### config.mk
export PLATFORM = asap7
export DESIGN_NAME = i2c_target_rx_flat
export DESIGN_NICKNAME = d
export VERILOG_FILES = /design/src/rtl/i2c_target_rx_if.sv /design/src/rtl/i2c_target_rx.sv /design/src/flat_wrapper.sv
export SDC_FILE = /design/constraint.sdc
export NUM_CORES = 1
export LEC_CHECK = 0
export BUFFER_PORTS_ARGS = -buffer_cell BUFx2_ASAP7_75t_R
export CAP_MARGIN = 20
export CORE_AREA = 2 2 9.2 9.4
export CORNER = WC
export CTS_CLUSTER_SIZE = 25
export DETAILED_ROUTE_END_ITERATION = 16
export DIE_AREA = 0 0 11.2 11.4
export GPL_ROUTABILITY_DRIVEN = 1
export GPL_TIMING_DRIVEN = 0
export HOLD_SLACK_MARGIN = 8.0
export PLACE_DENSITY_LB_ADDON = 0.08
export RECOVER_POWER = 50
export SLEW_MARGIN = 20
export SYNTH_ARGS = -nofsm -noshare
export SYNTH_HDL_FRONTEND = slang
export SYNTH_SLANG_ARGS = --single-unit
### constraint.sdc
# times in ps, capacitances in fF
create_clock -name Clk -period 570 [get_ports Clk]
set_input_delay 114 -clock Clk [delete_from_list [all_inputs] [get_ports Clk]]
set_output_delay 114 -clock Clk [all_outputs]
set_load 5 [all_outputs]
### src/rtl/i2c_target_rx_if.sv
// Bus-side and local-sink signals of the write-only I2C target receiver.
// slave = the target (i2c_target_rx); master = whoever drives the bus lines and consumes bytes.
interface i2c_target_rx_if;
  logic       Scl_i;
  logic       Sda_i;
  logic       Rx_ready;
  logic       Sda_oe;
  logic       Scl_oe;
  logic [7:0] Rx_data;
  logic       Rx_valid;

  modport slave (
    input  Scl_i, Sda_i, Rx_ready,
    output Sda_oe, Scl_oe, Rx_data, Rx_valid
  );

  modport master (
    output Scl_i, Sda_i, Rx_ready,
    input  Sda_oe, Scl_oe, Rx_data, Rx_valid
  );
endinterface

### src/rtl/i2c_target_rx.sv
// Write-only I2C target: filters SCL/SDA, detects START/STOP, ACKs its 7-bit address and data bytes.
// Optional clock stretching on a busy sink is enabled by defining I2C_TGT_STRETCH_EN.
module i2c_target_rx #(
  parameter int FILT_LEN = 3,
  parameter int FILT_W   = 2
) (
  input  logic           Clk,
  input  logic           Rst_n,
  i2c_target_rx_if.slave bus,
  input  logic [6:0]     Own_addr,
  output logic           Start_det,
  output logic           Stop_det,
  output logic           Busy,
  output logic [2:0]     dbg_state
);

  typedef enum logic [2:0] {
    IDLE     = 3'd0,
    ADDR     = 3'd1,
    ADDR_ACK = 3'd2,
    DATA     = 3'd3,
    DATA_ACK = 3'd4,
    IGNORE   = 3'd5
  } state_t;

  // Index 0 is SCL, index 1 is SDA throughout the input path.
  logic [1:0]        sync1;
  logic [1:0]        sync2;
  logic [1:0]        filt;
  logic [1:0]        filt_d;
  logic [FILT_W-1:0] fcnt [2];

  always_ff @(posedge Clk or negedge Rst_n) begin
    if (!Rst_n) begin
      sync1   <= 2'b11;
      sync2   <= 2'b11;
      filt    <= 2'b11;
      filt_d  <= 2'b11;
      fcnt[0] <= '0;
      fcnt[1] <= '0;
    end else begin
      sync1  <= {bus.Sda_i, bus.Scl_i};
      sync2  <= sync1;
      filt_d <= filt;
      for (int i = 0; i < 2; i++) begin
        if (sync2[i] == filt[i]) begin
          fcnt[i] <= '0;
        end else if (fcnt[i] == FILT_W'(FILT_LEN - 1)) begin
          filt[i] <= sync2[i];
          fcnt[i] <= '0;
        end else begin
          fcnt[i] <= fcnt[i] + FILT_W'(1);
        end
      end
    end
  end

  logic scl_f;
  logic sda_f;
  logic scl_rise;
  logic scl_fall;
  logic sda_rise;
  logic sda_fall;
  logic start_cond;
  logic stop_cond;

  assign scl_f      = filt[0];
  assign sda_f      = filt[1];
  assign scl_rise   = filt[0] & ~filt_d[0];
  assign scl_fall   = ~filt[0] & filt_d[0];
  assign sda_rise   = filt[1] & ~filt_d[1];
  assign sda_fall   = ~filt[1] & filt_d[1];
  assign start_cond = sda_fall & scl_f;
  assign stop_cond  = sda_rise & scl_f;

  state_t     state, state_n;
  logic [3:0] cnt, cnt_n;
  logic [7:0] shift, shift_n;
  logic [7:0] rx_data, rx_data_n;
  logic       rx_valid, rx_valid_n;
  logic       sda_oe, sda_oe_n;
  logic       start_q, start_n;
  logic       stop_q, stop_n;
  logic       busy, busy_n;
  logic [7:0] byte_in;
`ifdef I2C_TGT_STRETCH_EN
  logic       scl_oe, scl_oe_n;
`endif

  always_ff @(posedge Clk or negedge Rst_n) begin
    if (!Rst_n) begin
      state    <= IDLE;
      cnt      <= 4'd0;
      shift    <= 8'h00;
      rx_data  <= 8'h00;
      rx_valid <= 1'b0;
      sda_oe   <= 1'b0;
      start_q  <= 1'b0;
      stop_q   <= 1'b0;
      busy     <= 1'b0;
`ifdef I2C_TGT_STRETCH_EN
      scl_oe   <= 1'b0;
`endif
    end else begin
      state    <= state_n;
      cnt      <= cnt_n;
      shift    <= shift_n;
      rx_data  <= rx_data_n;
      rx_valid <= rx_valid_n;
      sda_oe   <= sda_oe_n;
      start_q  <= start_n;
      stop_q   <= stop_n;
      busy     <= busy_n;
`ifdef I2C_TGT_STRETCH_EN
      scl_oe   <= scl_oe_n;
`endif
    end
  end

  always_comb begin
    state_n    = state;
    cnt_n      = cnt;
    shift_n    = shift;
    rx_data_n  = rx_data;
    rx_valid_n = 1'b0;
    sda_oe_n   = sda_oe;
    start_n    = 1'b0;
    stop_n     = 1'b0;
    busy_n     = busy;
    byte_in    = {shift[6:0], sda_f};
`ifdef I2C_TGT_STRETCH_EN
    scl_oe_n   = scl_oe;
`endif

    if (start_cond) begin
      start_n  = 1'b1;
      busy_n   = 1'b1;
      cnt_n    = 4'd0;
      sda_oe_n = 1'b0;
      state_n  = ADDR;
`ifdef I2C_TGT_STRETCH_EN
      scl_oe_n = 1'b0;
`endif
    end else if (stop_cond) begin
      stop_n   = 1'b1;
      busy_n   = 1'b0;
      sda_oe_n = 1'b0;
      state_n  = IDLE;
`ifdef I2C_TGT_STRETCH_EN
      scl_oe_n = 1'b0;
`endif
    end else begin
`ifdef I2C_TGT_STRETCH_EN
      if (scl_oe && bus.Rx_ready) begin
        scl_oe_n = 1'b0;
      end
`endif
      case (state)
        ADDR: begin
          if (scl_rise) begin
            shift_n = byte_in;
            if (cnt == 4'd7) begin
              cnt_n = 4'd8;
              if ((byte_in[7:1] == Own_addr) && !byte_in[0]) begin
                state_n = ADDR_ACK;
              end else begin
                state_n = IGNORE;
              end
            end else begin
              cnt_n = cnt + 4'd1;
            end
          end
        end
        DATA: begin
          if (scl_rise) begin
            shift_n = byte_in;
            if (cnt == 4'd7) begin
              cnt_n      = 4'd8;
              rx_data_n  = byte_in;
              rx_valid_n = 1'b1;
              state_n    = DATA_ACK;
            end else begin
              cnt_n = cnt + 4'd1;
            end
          end
        end
        // First SCL fall after the 8th bit drives ACK; the next fall releases it.
        ADDR_ACK, DATA_ACK: begin
          if (scl_fall) begin
            if (!sda_oe) begin
              sda_oe_n = 1'b1;
`ifdef I2C_TGT_STRETCH_EN
              if ((state == DATA_ACK) && !bus.Rx_ready) begin
                scl_oe_n = 1'b1;
              end
`endif
            end else begin
              sda_oe_n = 1'b0;
              cnt_n    = 4'd0;
              state_n  = DATA;
            end
          end
        end
        IGNORE: begin
          sda_oe_n = 1'b0;
        end
        default: begin
          state_n = state;
        end
      endcase
    end
  end

`ifdef I2C_TGT_STRETCH_EN
  assign bus.Scl_oe = scl_oe;
`else
  logic unused_rx_ready;
  assign unused_rx_ready = bus.Rx_ready;
  assign bus.Scl_oe      = 1'b0;
`endif

  assign bus.Sda_oe   = sda_oe;
  assign bus.Rx_data  = rx_data;
  assign bus.Rx_valid = rx_valid;
  assign Start_det    = start_q;
  assign Stop_det     = stop_q;
  assign Busy         = busy;
  assign dbg_state    = state;

endmodule

### src/flat_wrapper.sv
// flat-port wrapper written by rule: the top's interface ports become plain ports
module i2c_target_rx_flat 
#(
  parameter int FILT_LEN = 3,
  parameter int FILT_W   = 2
)
  (Clk, Rst_n, Own_addr, Start_det, Stop_det, Busy, dbg_state, bus_Scl_i, bus_Sda_i, bus_Rx_ready, bus_Sda_oe, bus_Scl_oe, bus_Rx_data, bus_Rx_valid);
  i2c_target_rx_if bus_i ();
  input  logic Clk;
  input  logic Rst_n;
  input  logic [6:0] Own_addr;
  output logic Start_det;
  output logic Stop_det;
  output logic Busy;
  output logic [2:0] dbg_state;
  input wire logic [$bits(bus_i.Scl_i)-1:0] bus_Scl_i;
  input wire logic [$bits(bus_i.Sda_i)-1:0] bus_Sda_i;
  input wire logic [$bits(bus_i.Rx_ready)-1:0] bus_Rx_ready;
  output wire logic [$bits(bus_i.Sda_oe)-1:0] bus_Sda_oe;
  output wire logic [$bits(bus_i.Scl_oe)-1:0] bus_Scl_oe;
  output wire logic [$bits(bus_i.Rx_data)-1:0] bus_Rx_data;
  output wire logic [$bits(bus_i.Rx_valid)-1:0] bus_Rx_valid;
  assign bus_i.Scl_i = bus_Scl_i;
  assign bus_i.Sda_i = bus_Sda_i;
  assign bus_i.Rx_ready = bus_Rx_ready;
  assign bus_Sda_oe = bus_i.Sda_oe;
  assign bus_Scl_oe = bus_i.Scl_oe;
  assign bus_Rx_data = bus_i.Rx_data;
  assign bus_Rx_valid = bus_i.Rx_valid;
  i2c_target_rx #(.FILT_LEN(FILT_LEN), .FILT_W(FILT_W)) u_core (.Clk(Clk), .Rst_n(Rst_n), .bus(bus_i), .Own_addr(Own_addr), .Start_det(Start_det), .Stop_det(Stop_det), .Busy(Busy), .dbg_state(dbg_state));
endmodule
==> flow_summary.toml, run 1 <==
[status]
outcome = "completed"

[place]
placement.setup.worst_slack_ps = 123
place.detailed.hpwl_um = 351
gpl.final_weighted_congestion = 0.531
buffer_ports.inserted = 26

[clock_tree]
cts-root-buf = "BUFx2_ASAP7_75t_R"
number_of_buffers_inserted_by_hold_repair_at_cts = 0
cts_buffers = 5
clock-sinks = 39
cts_tree = "built"
cts.repair_timing.setup_buffer_count = 0
clkSlewWorstSetupHoldPaths_ps = 60
clk_latency_ps = 81
post_cts_resize_count = 0
ctsLongestPathBuffers = 2
clock_tree.htree_level_count = 2

[yosys]
yosysWarningCount = 1
synth_fa_ha_area_share_pct = 0
synth_top_area_share_pct = 50.9
synthesis.instances = 189
synth_xor_xnor_area_share_pct = 6.07
synthTopCellsByCount = "DFFASRHQNx1_ASAP7_75t_R, INVx1_ASAP7_75t_R, OA21x2_ASAP7_75t_R"
main_combinational_cell_family_by_area_after_synthesis = "simple AND/OR/NAND/NOR gates"
mappedNetlistArea_um2 = 29.1
synth_seq_area_share_pct = 50.9
synth_compound_area_share_pct = 15.1
ys_top_cells_by_area = "DFFASRHQNx1_ASAP7_75t_R, OA21x2_ASAP7_75t_R, XOR2x2_ASAP7_75t_R"
postSynthAreaPerCell_um2 = 0.154
synth_seq_cells = 39
synth_simple_gate_area_share_pct = 20.1
number_of_distinct_library_cells_after_synthesis = 31
yosys.area.top_type = "DFFASRHQNx1_ASAP7_75t_R"
yosys_most_used_dff = "DFFASRHQNx1_ASAP7_75t_R"
synth_async_sr_flop_share_pct = 100
synth_most_common_cell = "DFFASRHQNx1_ASAP7_75t_R"

[worst_setup_path]
ff2ff_setup_slack_ps = 81
path_common_cell = "AO21x2_ASAP7_75t_R"
worst_r2r_endpoint = "u_core.dbg_state[1]"
timing.critical_path.from_type = "register"
r2r_cells = 7
cp-endpoint = "u_core.dbg_state[1]"
critical_path_required_ps = 632
crit_path_end_kind = "register"
worstSetupPathDepth = 7
r2r-start = "u_core.filt[0]"
timing.critical_path.cells = "INVx1 -> AND3x2 -> BUFx12f -> OR3x1 -> AO21x2 -> AND5x1 -> AO21x2"
cp_max_stage_delay_ps = 135
worst_path_max_delay_cell = "DFFASRHQNx1_ASAP7_75t_R"
crit_fanout = 8
cp.arrival_ps = 551
crit_family = "simple AND/OR/NAND/NOR gates"
worstSetupPathType = "reg -> reg"
crit_path_start = "u_core.filt[0]"
worst-path-buf-inv = 2

[sta]
transition_at_the_pin_with_the_smallest_max_transition_slack_ps = 270
timing.final.setup_violations = 0
setup_total_negative_slack_ps = 0
report.final.hold_viol_count = 0
fin_skew_ps = 9.33
setup_ws_ps = 80.8
max_clock_freq_ghz = 2.04
fin_crit_ps = 489
drv_slew = 0
period_share_pct = 85.8
max-slew-margin-rel_pct = 15.7
unrepaired_setup_endpoints_after_global_routing = "no"

[power]
clock_share_of_power_pct = 11.5
netSwitchingFraction_pct = 40.3
seq_power_share_pct = 38.5
intPower_mw = 0.158
net-switching-power_mw = 0.107
power_density_nw_per_um2 = 7650
comb_power_share_pct = 49.9
worst_ir_drop_vdd_v = 0.00199
cellLeakagePower_nw = 341

[detailed_routing]
post-route-drc-count = 0
detailedRoute.firstIterationViolations = 49
m3WireLength_um = 234
wirelength_m2_um = 180
detail_route.wirelength_um = 462
maxUsedRoutingLayer = "M5"
viasPerCell = 5.86
drt-pass1-iter-count = 2
m4WireLength_um = 32
num_vias = 1835
avgRoutedWirePerCell_um = 1.48
detail-route-antenna-nets = 0

[finish]
final.fill_count = 287
layout.area.seq_um2 = 14.8
final_net_count = 272
diodes = 0
drive_above_1_share_pct = 33.3
layout-area-overhead-vs-synth_pct = 19.3
multi_input_comb_area_um2 = 12.0

[grt]
vias_in_the_first_global_route = 1598
gr-usage-all-layers_pct = 4.46
grt_first_pass_wirelength_um = 745
grt-ovfl-total = 0
grt_max_degree = 40

[die]
floorplan.die.width_um = 11.2
die_area_um2 = 128
start_util_pct = 58.1
die_height_um = 11.4
floorplan.io_pins = 29
core_area_um2 = 50.0
placement_rows = 26

[min_path]
worst_hold_path_class = "in -> reg"

[job]
maxCapViolations = 0
[kinds of logic (layout without fill, tap and decap cells)]
logic type | count (synthesis) | in the layout
XOR/XNOR | 11 | 11
buffers and inverters | 35 | 69
AO/OA/AOI/OAI | 43 | 43
flip-flops | 39 | 39
other | 2 | 40
AND/OR/NAND/NOR | 59 | 59
[worst register-to-register path, stage by stage, from the launching register on]
cell	delay [ps]
DFFASRHQNx1_ASAP7_75t_R	135
INVx1_ASAP7_75t_R	73
AND3x2_ASAP7_75t_R	68
BUFx12f_ASAP7_75t_R	30
OR3x1_ASAP7_75t_R	31
AO21x2_ASAP7_75t_R	43
AND5x1_ASAP7_75t_R	63
AO21x2_ASAP7_75t_R	28
[layer usage]
metal	track usage, %	up-vias
M7	0	-
M6	0	0
M5	1.32	0
M4	2.02	23
M3	8.62	80
M2	9.86	1014
M1	-	718
[per-stage QoR]
stage / instance area, um2 / hold WS, ps / std cells / utilization, % / total power [mW]
after floorplan: 30.7 / 67.2 / 227 / - / 0.219
after global placement: 34.1 / 68.8 / 305 / 68.2 / 0.237
after detailed placement: 34.1 / 69.3 / 305 / 68.2 / 0.238
after CTS: 34.7 / 21.6 / 313 / 69.4 / 0.267
after global routing: 34.7 / 12.3 / 313 / 69.3 / 0.276
final: 34.7 / 24.8 / 313 / 69.3 / 0.265
[area by class of cell]
type,count,area share (%)
Buffer,7,2.57
Clock buffer,5,1.05
Clock inverter,3,0.673
Inverter,28,3.62
Multi-Input combinational cell,113,34.6
Sequential cell,39,42.6
Tap cell,52,4.37
Tie cell,40,5.05
Timing Repair Buffer,26,5.47
[state kept, by name (all words and copies together), names as in the netlist]
register	flops
u_core.Busy	1
u_core.sync2	2
u_core.filt_d	2
u_core.bus.Rx_data	8
u_core.bus.Sda_oe	1
u_core.dbg_state	3
u_core.cnt	4
u_core.Stop_det	1
u_core.Start_det	1
u_core.shift	7
u_core.sync1	2
u_core.bus.Rx_valid	1
u_core.fcnt	4
u_core.filt	2
[layout by cell type (no fill, tap or decap), types with 4 or more instances in the layout]
| cell type | Yosys | routed |
|---|---|---|
| INVx1_ASAP7_75t_R | 25 | 26 |
| OA21x2_ASAP7_75t_R | 18 | 18 |
| AOI21x1_ASAP7_75t_R | 6 | 6 |
| BUFx2_ASAP7_75t_R | 1 | 32 |
| TIEHIx1_ASAP7_75t_R | 1 | 39 |
| AND2x4_ASAP7_75t_R | 5 | 5 |
| NOR2x1_ASAP7_75t_R | 4 | 4 |
| OR3x1_ASAP7_75t_R | 6 | 6 |
| AO21x1_ASAP7_75t_R | 12 | 12 |
| XOR2x2_ASAP7_75t_R | 11 | 11 |
| AND3x1_ASAP7_75t_R | 12 | 12 |
| DFFASRHQNx1_ASAP7_75t_R | 39 | 39 |
| NAND2x1_ASAP7_75t_R | 16 | 16 |
[worst min-delay path by stage]
stage                          from              end  slack (ps)  cells past startpoint
floorplan           u_core.sync1[0]  u_core.sync2[0]          67                      1
global placement    u_core.sync1[1]  u_core.sync2[1]          69                      1
detailed placement  u_core.sync1[0]  u_core.sync2[0]          69                      1
CTS                       bus_Scl_i  u_core.sync1[0]          22                      1
global route              bus_Sda_i  u_core.sync1[1]          12                      1
finish                    bus_Sda_i  u_core.sync1[1]          25                      1
[power groups by stage]
stage	combinational [mW]	sequential [mW]	clock (mW)
floorplan	0.118	0.101	0
global placement	0.132	0.105	0
detailed placement	0.133	0.105	0
CTS	0.133	0.103	0.0310
global route	0.139	0.104	0.0335
finish	0.132	0.102	0.0305
No activity file was read; power rests on OpenSTA's default activity.
==> run 2, diff against run 1 <==
--- a/config.mk
+++ b/config.mk
@@ -7,16 +7,17 @@
 export LEC_CHECK = 0
 export BUFFER_PORTS_ARGS = -buffer_cell BUFx2_ASAP7_75t_R
 export CAP_MARGIN = 20
-export CORE_AREA = 2 2 9.2 9.4
+export CELL_PAD_IN_SITES_DETAIL_PLACEMENT = 1
+export CELL_PAD_IN_SITES_GLOBAL_PLACEMENT = 2
+export CORE_AREA = 2 2 10.7 10.9
 export CORNER = WC
 export CTS_CLUSTER_SIZE = 25
 export DETAILED_ROUTE_END_ITERATION = 16
-export DIE_AREA = 0 0 11.2 11.4
+export DIE_AREA = 0 0 12.7 12.9
 export GPL_ROUTABILITY_DRIVEN = 1
 export GPL_TIMING_DRIVEN = 0
 export HOLD_SLACK_MARGIN = 8.0
 export PLACE_DENSITY_LB_ADDON = 0.08
-export RECOVER_POWER = 50
 export SLEW_MARGIN = 20
 export SYNTH_ARGS = -nofsm -noshare
 export SYNTH_HDL_FRONTEND = slang
==> run 2 against run 1 <==
Against the previous run:
- combinational power hardly changed
- die area is 28% higher
- routed wire length is 12% higher
- clock power is 22% higher
- total power is 3.2% higher
- largest cell class unchanged
- largest power group unchanged
==> flow_summary.toml, run 2 (synthesized netlist as in run 1, its figures left out) <==
[status]
outcome = "completed"

[die]
die_area_um2 = 164
floorplan.die.width_um = 12.7
die_height_um = 12.9
floorplan.io_pins = 29
core_area_um2 = 74.6
placement_rows = 32
start_util_pct = 38.9

[place]
gpl.final_weighted_congestion = 0.538
placement.setup.worst_slack_ps = 118
post_dp_cell_area_um2 = 34.5
buffer_ports.inserted = 26
place.detailed.hpwl_um = 400

[worst_setup_path]
worstSetupPathType = "reg -> reg"
crit_fanout = 8
timing.critical_path.from_type = "register"
critical_path_required_ps = 621
crit_path_end_kind = "register"
cp.arrival_ps = 509

[grt]
grt-ovfl-total = 0
gr-usage-all-layers_pct = 3.97
vias_in_the_first_global_route = 1725
grt_max_degree = 40
grt_first_pass_wirelength_um = 842

[sta]
drv_slew = 0
timing.final.setup_violations = 0
setup_total_negative_slack_ps = 0
max_clock_freq_ghz = 2.18
unrepaired_setup_endpoints_after_global_routing = "no"
report.final.hold_viol_count = 0
fin_crit_ps = 459
max-slew-margin-rel_pct = 38.0
period_share_pct = 80.4
fin_skew_ps = 8.07
transition_at_the_pin_with_the_smallest_max_transition_slack_ps = 198
setup_ws_ps = 111

[clock_tree]
cts_tree = "built"
clock_tree.htree_level_count = 2
clock-sinks = 39
cts_buffers = 5
cts.repair_timing.setup_buffer_count = 0
clkSlewWorstSetupHoldPaths_ps = 54
ctsLongestPathBuffers = 2
number_of_buffers_inserted_by_hold_repair_at_cts = 0
post_cts_resize_count = 0
cts-root-buf = "BUFx2_ASAP7_75t_R"
clk_latency_ps = 79

[detailed_routing]
post-route-drc-count = 0
num_vias = 1796
m3WireLength_um = 241
m4WireLength_um = 31
detailedRoute.firstIterationViolations = 33
viasPerCell = 5.53
drt-pass1-iter-count = 4
detail-route-antenna-nets = 0
detail_route.wirelength_um = 519
maxUsedRoutingLayer = "M5"
wirelength_m2_um = 226
avgRoutedWirePerCell_um = 1.60

[power]
power.total_mw = 0.274
worst_ir_drop_vdd_v = 0.00157
cellLeakagePower_nw = 346
power_density_nw_per_um2 = 7760

[finish]
number_of_flip_flops_in_the_largest_register = 8
final_design_area_no_fill_um2 = 35.3
mostFrequentLayoutCells = "DFFASRHQNx1_ASAP7_75t_R, TIEHIx1_ASAP7_75t_R, BUFx2_ASAP7_75t_R"
final.fill_count = 501
layout-area-overhead-vs-synth_pct = 21.4
diodes = 0
drive_above_1_share_pct = 33.7
final_net_count = 272

[job]
maxCapViolations = 0

[min_path]
worst_hold_path_class = "in -> reg"
==> run 2: changes by cell type in the layout (fill, tap and decap cells not counted) <==
cell / delta
BUFx3_ASAP7_75t_R: +1
BUFx8_ASAP7_75t_R: +2
INVx1_ASAP7_75t_R: -1
INVx3_ASAP7_75t_R: -2
INVx4_ASAP7_75t_R: -1
INVx5_ASAP7_75t_R: +1
==> run 2: worst paths after layout <==
path / startpoint / endpoint / slack, ps / cells past startpoint
max: u_core.filt[0] / u_core.cnt[2] / 111 / 8
min: bus_Sda_i / u_core.sync1[1] / 26 / 1
max reg2reg: u_core.filt[0] / u_core.cnt[2] / 111 / 8
min reg2reg: u_core.sync1[0] / u_core.sync2[0] / 67 / 1
max in group asynchronous: Rst_n / u_core.filt_d[0] / 410 / 1
min in group asynchronous: Rst_n / u_core.bus.Rx_data[2] / 54 / 1
==> run 2: routing by layer <==
layer,GRT usage [%],vias up
M1,-,718
M2,8.78,1001
M3,7.66,58
M4,1.53,19
M5,1.44,0
M6,0,0
M7,0,-
==> run 2: layout make-up <==
| class | instances | area, um2 | area share (%) |
|---|---|---|---|
| multi-input cells | 113 | 12.0 | 34.0 |
| plain buffers | 7 | 0.889 | 2.52 |
| well taps | 64 | 1.87 | 5.29 |
| tie cells | 40 | 1.75 | 4.96 |
| flip-flops and latches | 39 | 14.8 | 41.9 |
| repair buffers | 26 | 1.91 | 5.41 |
| inverters | 28 | 1.31 | 3.72 |
| clock buffers | 8 | 0.787 | 2.23 |
==> run 2: per-stage QoR <==
stage               instances  util (%)  hold slack (ps)
finish                    325      47.3             26.0
global route              325      47.3             14.6
CTS                       325      47.3             21.9
detailed placement        317      46.2             69.4
global placement          317      46.2             68.4
floorplan                 227         -             67.2
==> run 2: power by group <==
part	switching, mW	internal [mW]	total [mW]	leakage, nW
logic	0.0636	0.0698	0.134	247
registers	0.0232	0.0797	0.103	87.6
clock network	0.0195	0.0175	0.0371	12.3
total	0.106	0.167	0.274	346
==> run 2: critical path, cell delays in order, from the launching register on <==
cell and delay, ps:
DFFASRHQNx1_ASAP7_75t_R 143, INVx5_ASAP7_75t_R 34, AND3x2_ASAP7_75t_R 38, BUFx12f_ASAP7_75t_R 29, NOR2x1_ASAP7_75t_R 29, AND4x1_ASAP7_75t_R 51, BUFx3_ASAP7_75t_R 40, AND3x1_ASAP7_75t_R 40
AO21x2_ASAP7_75t_R 25
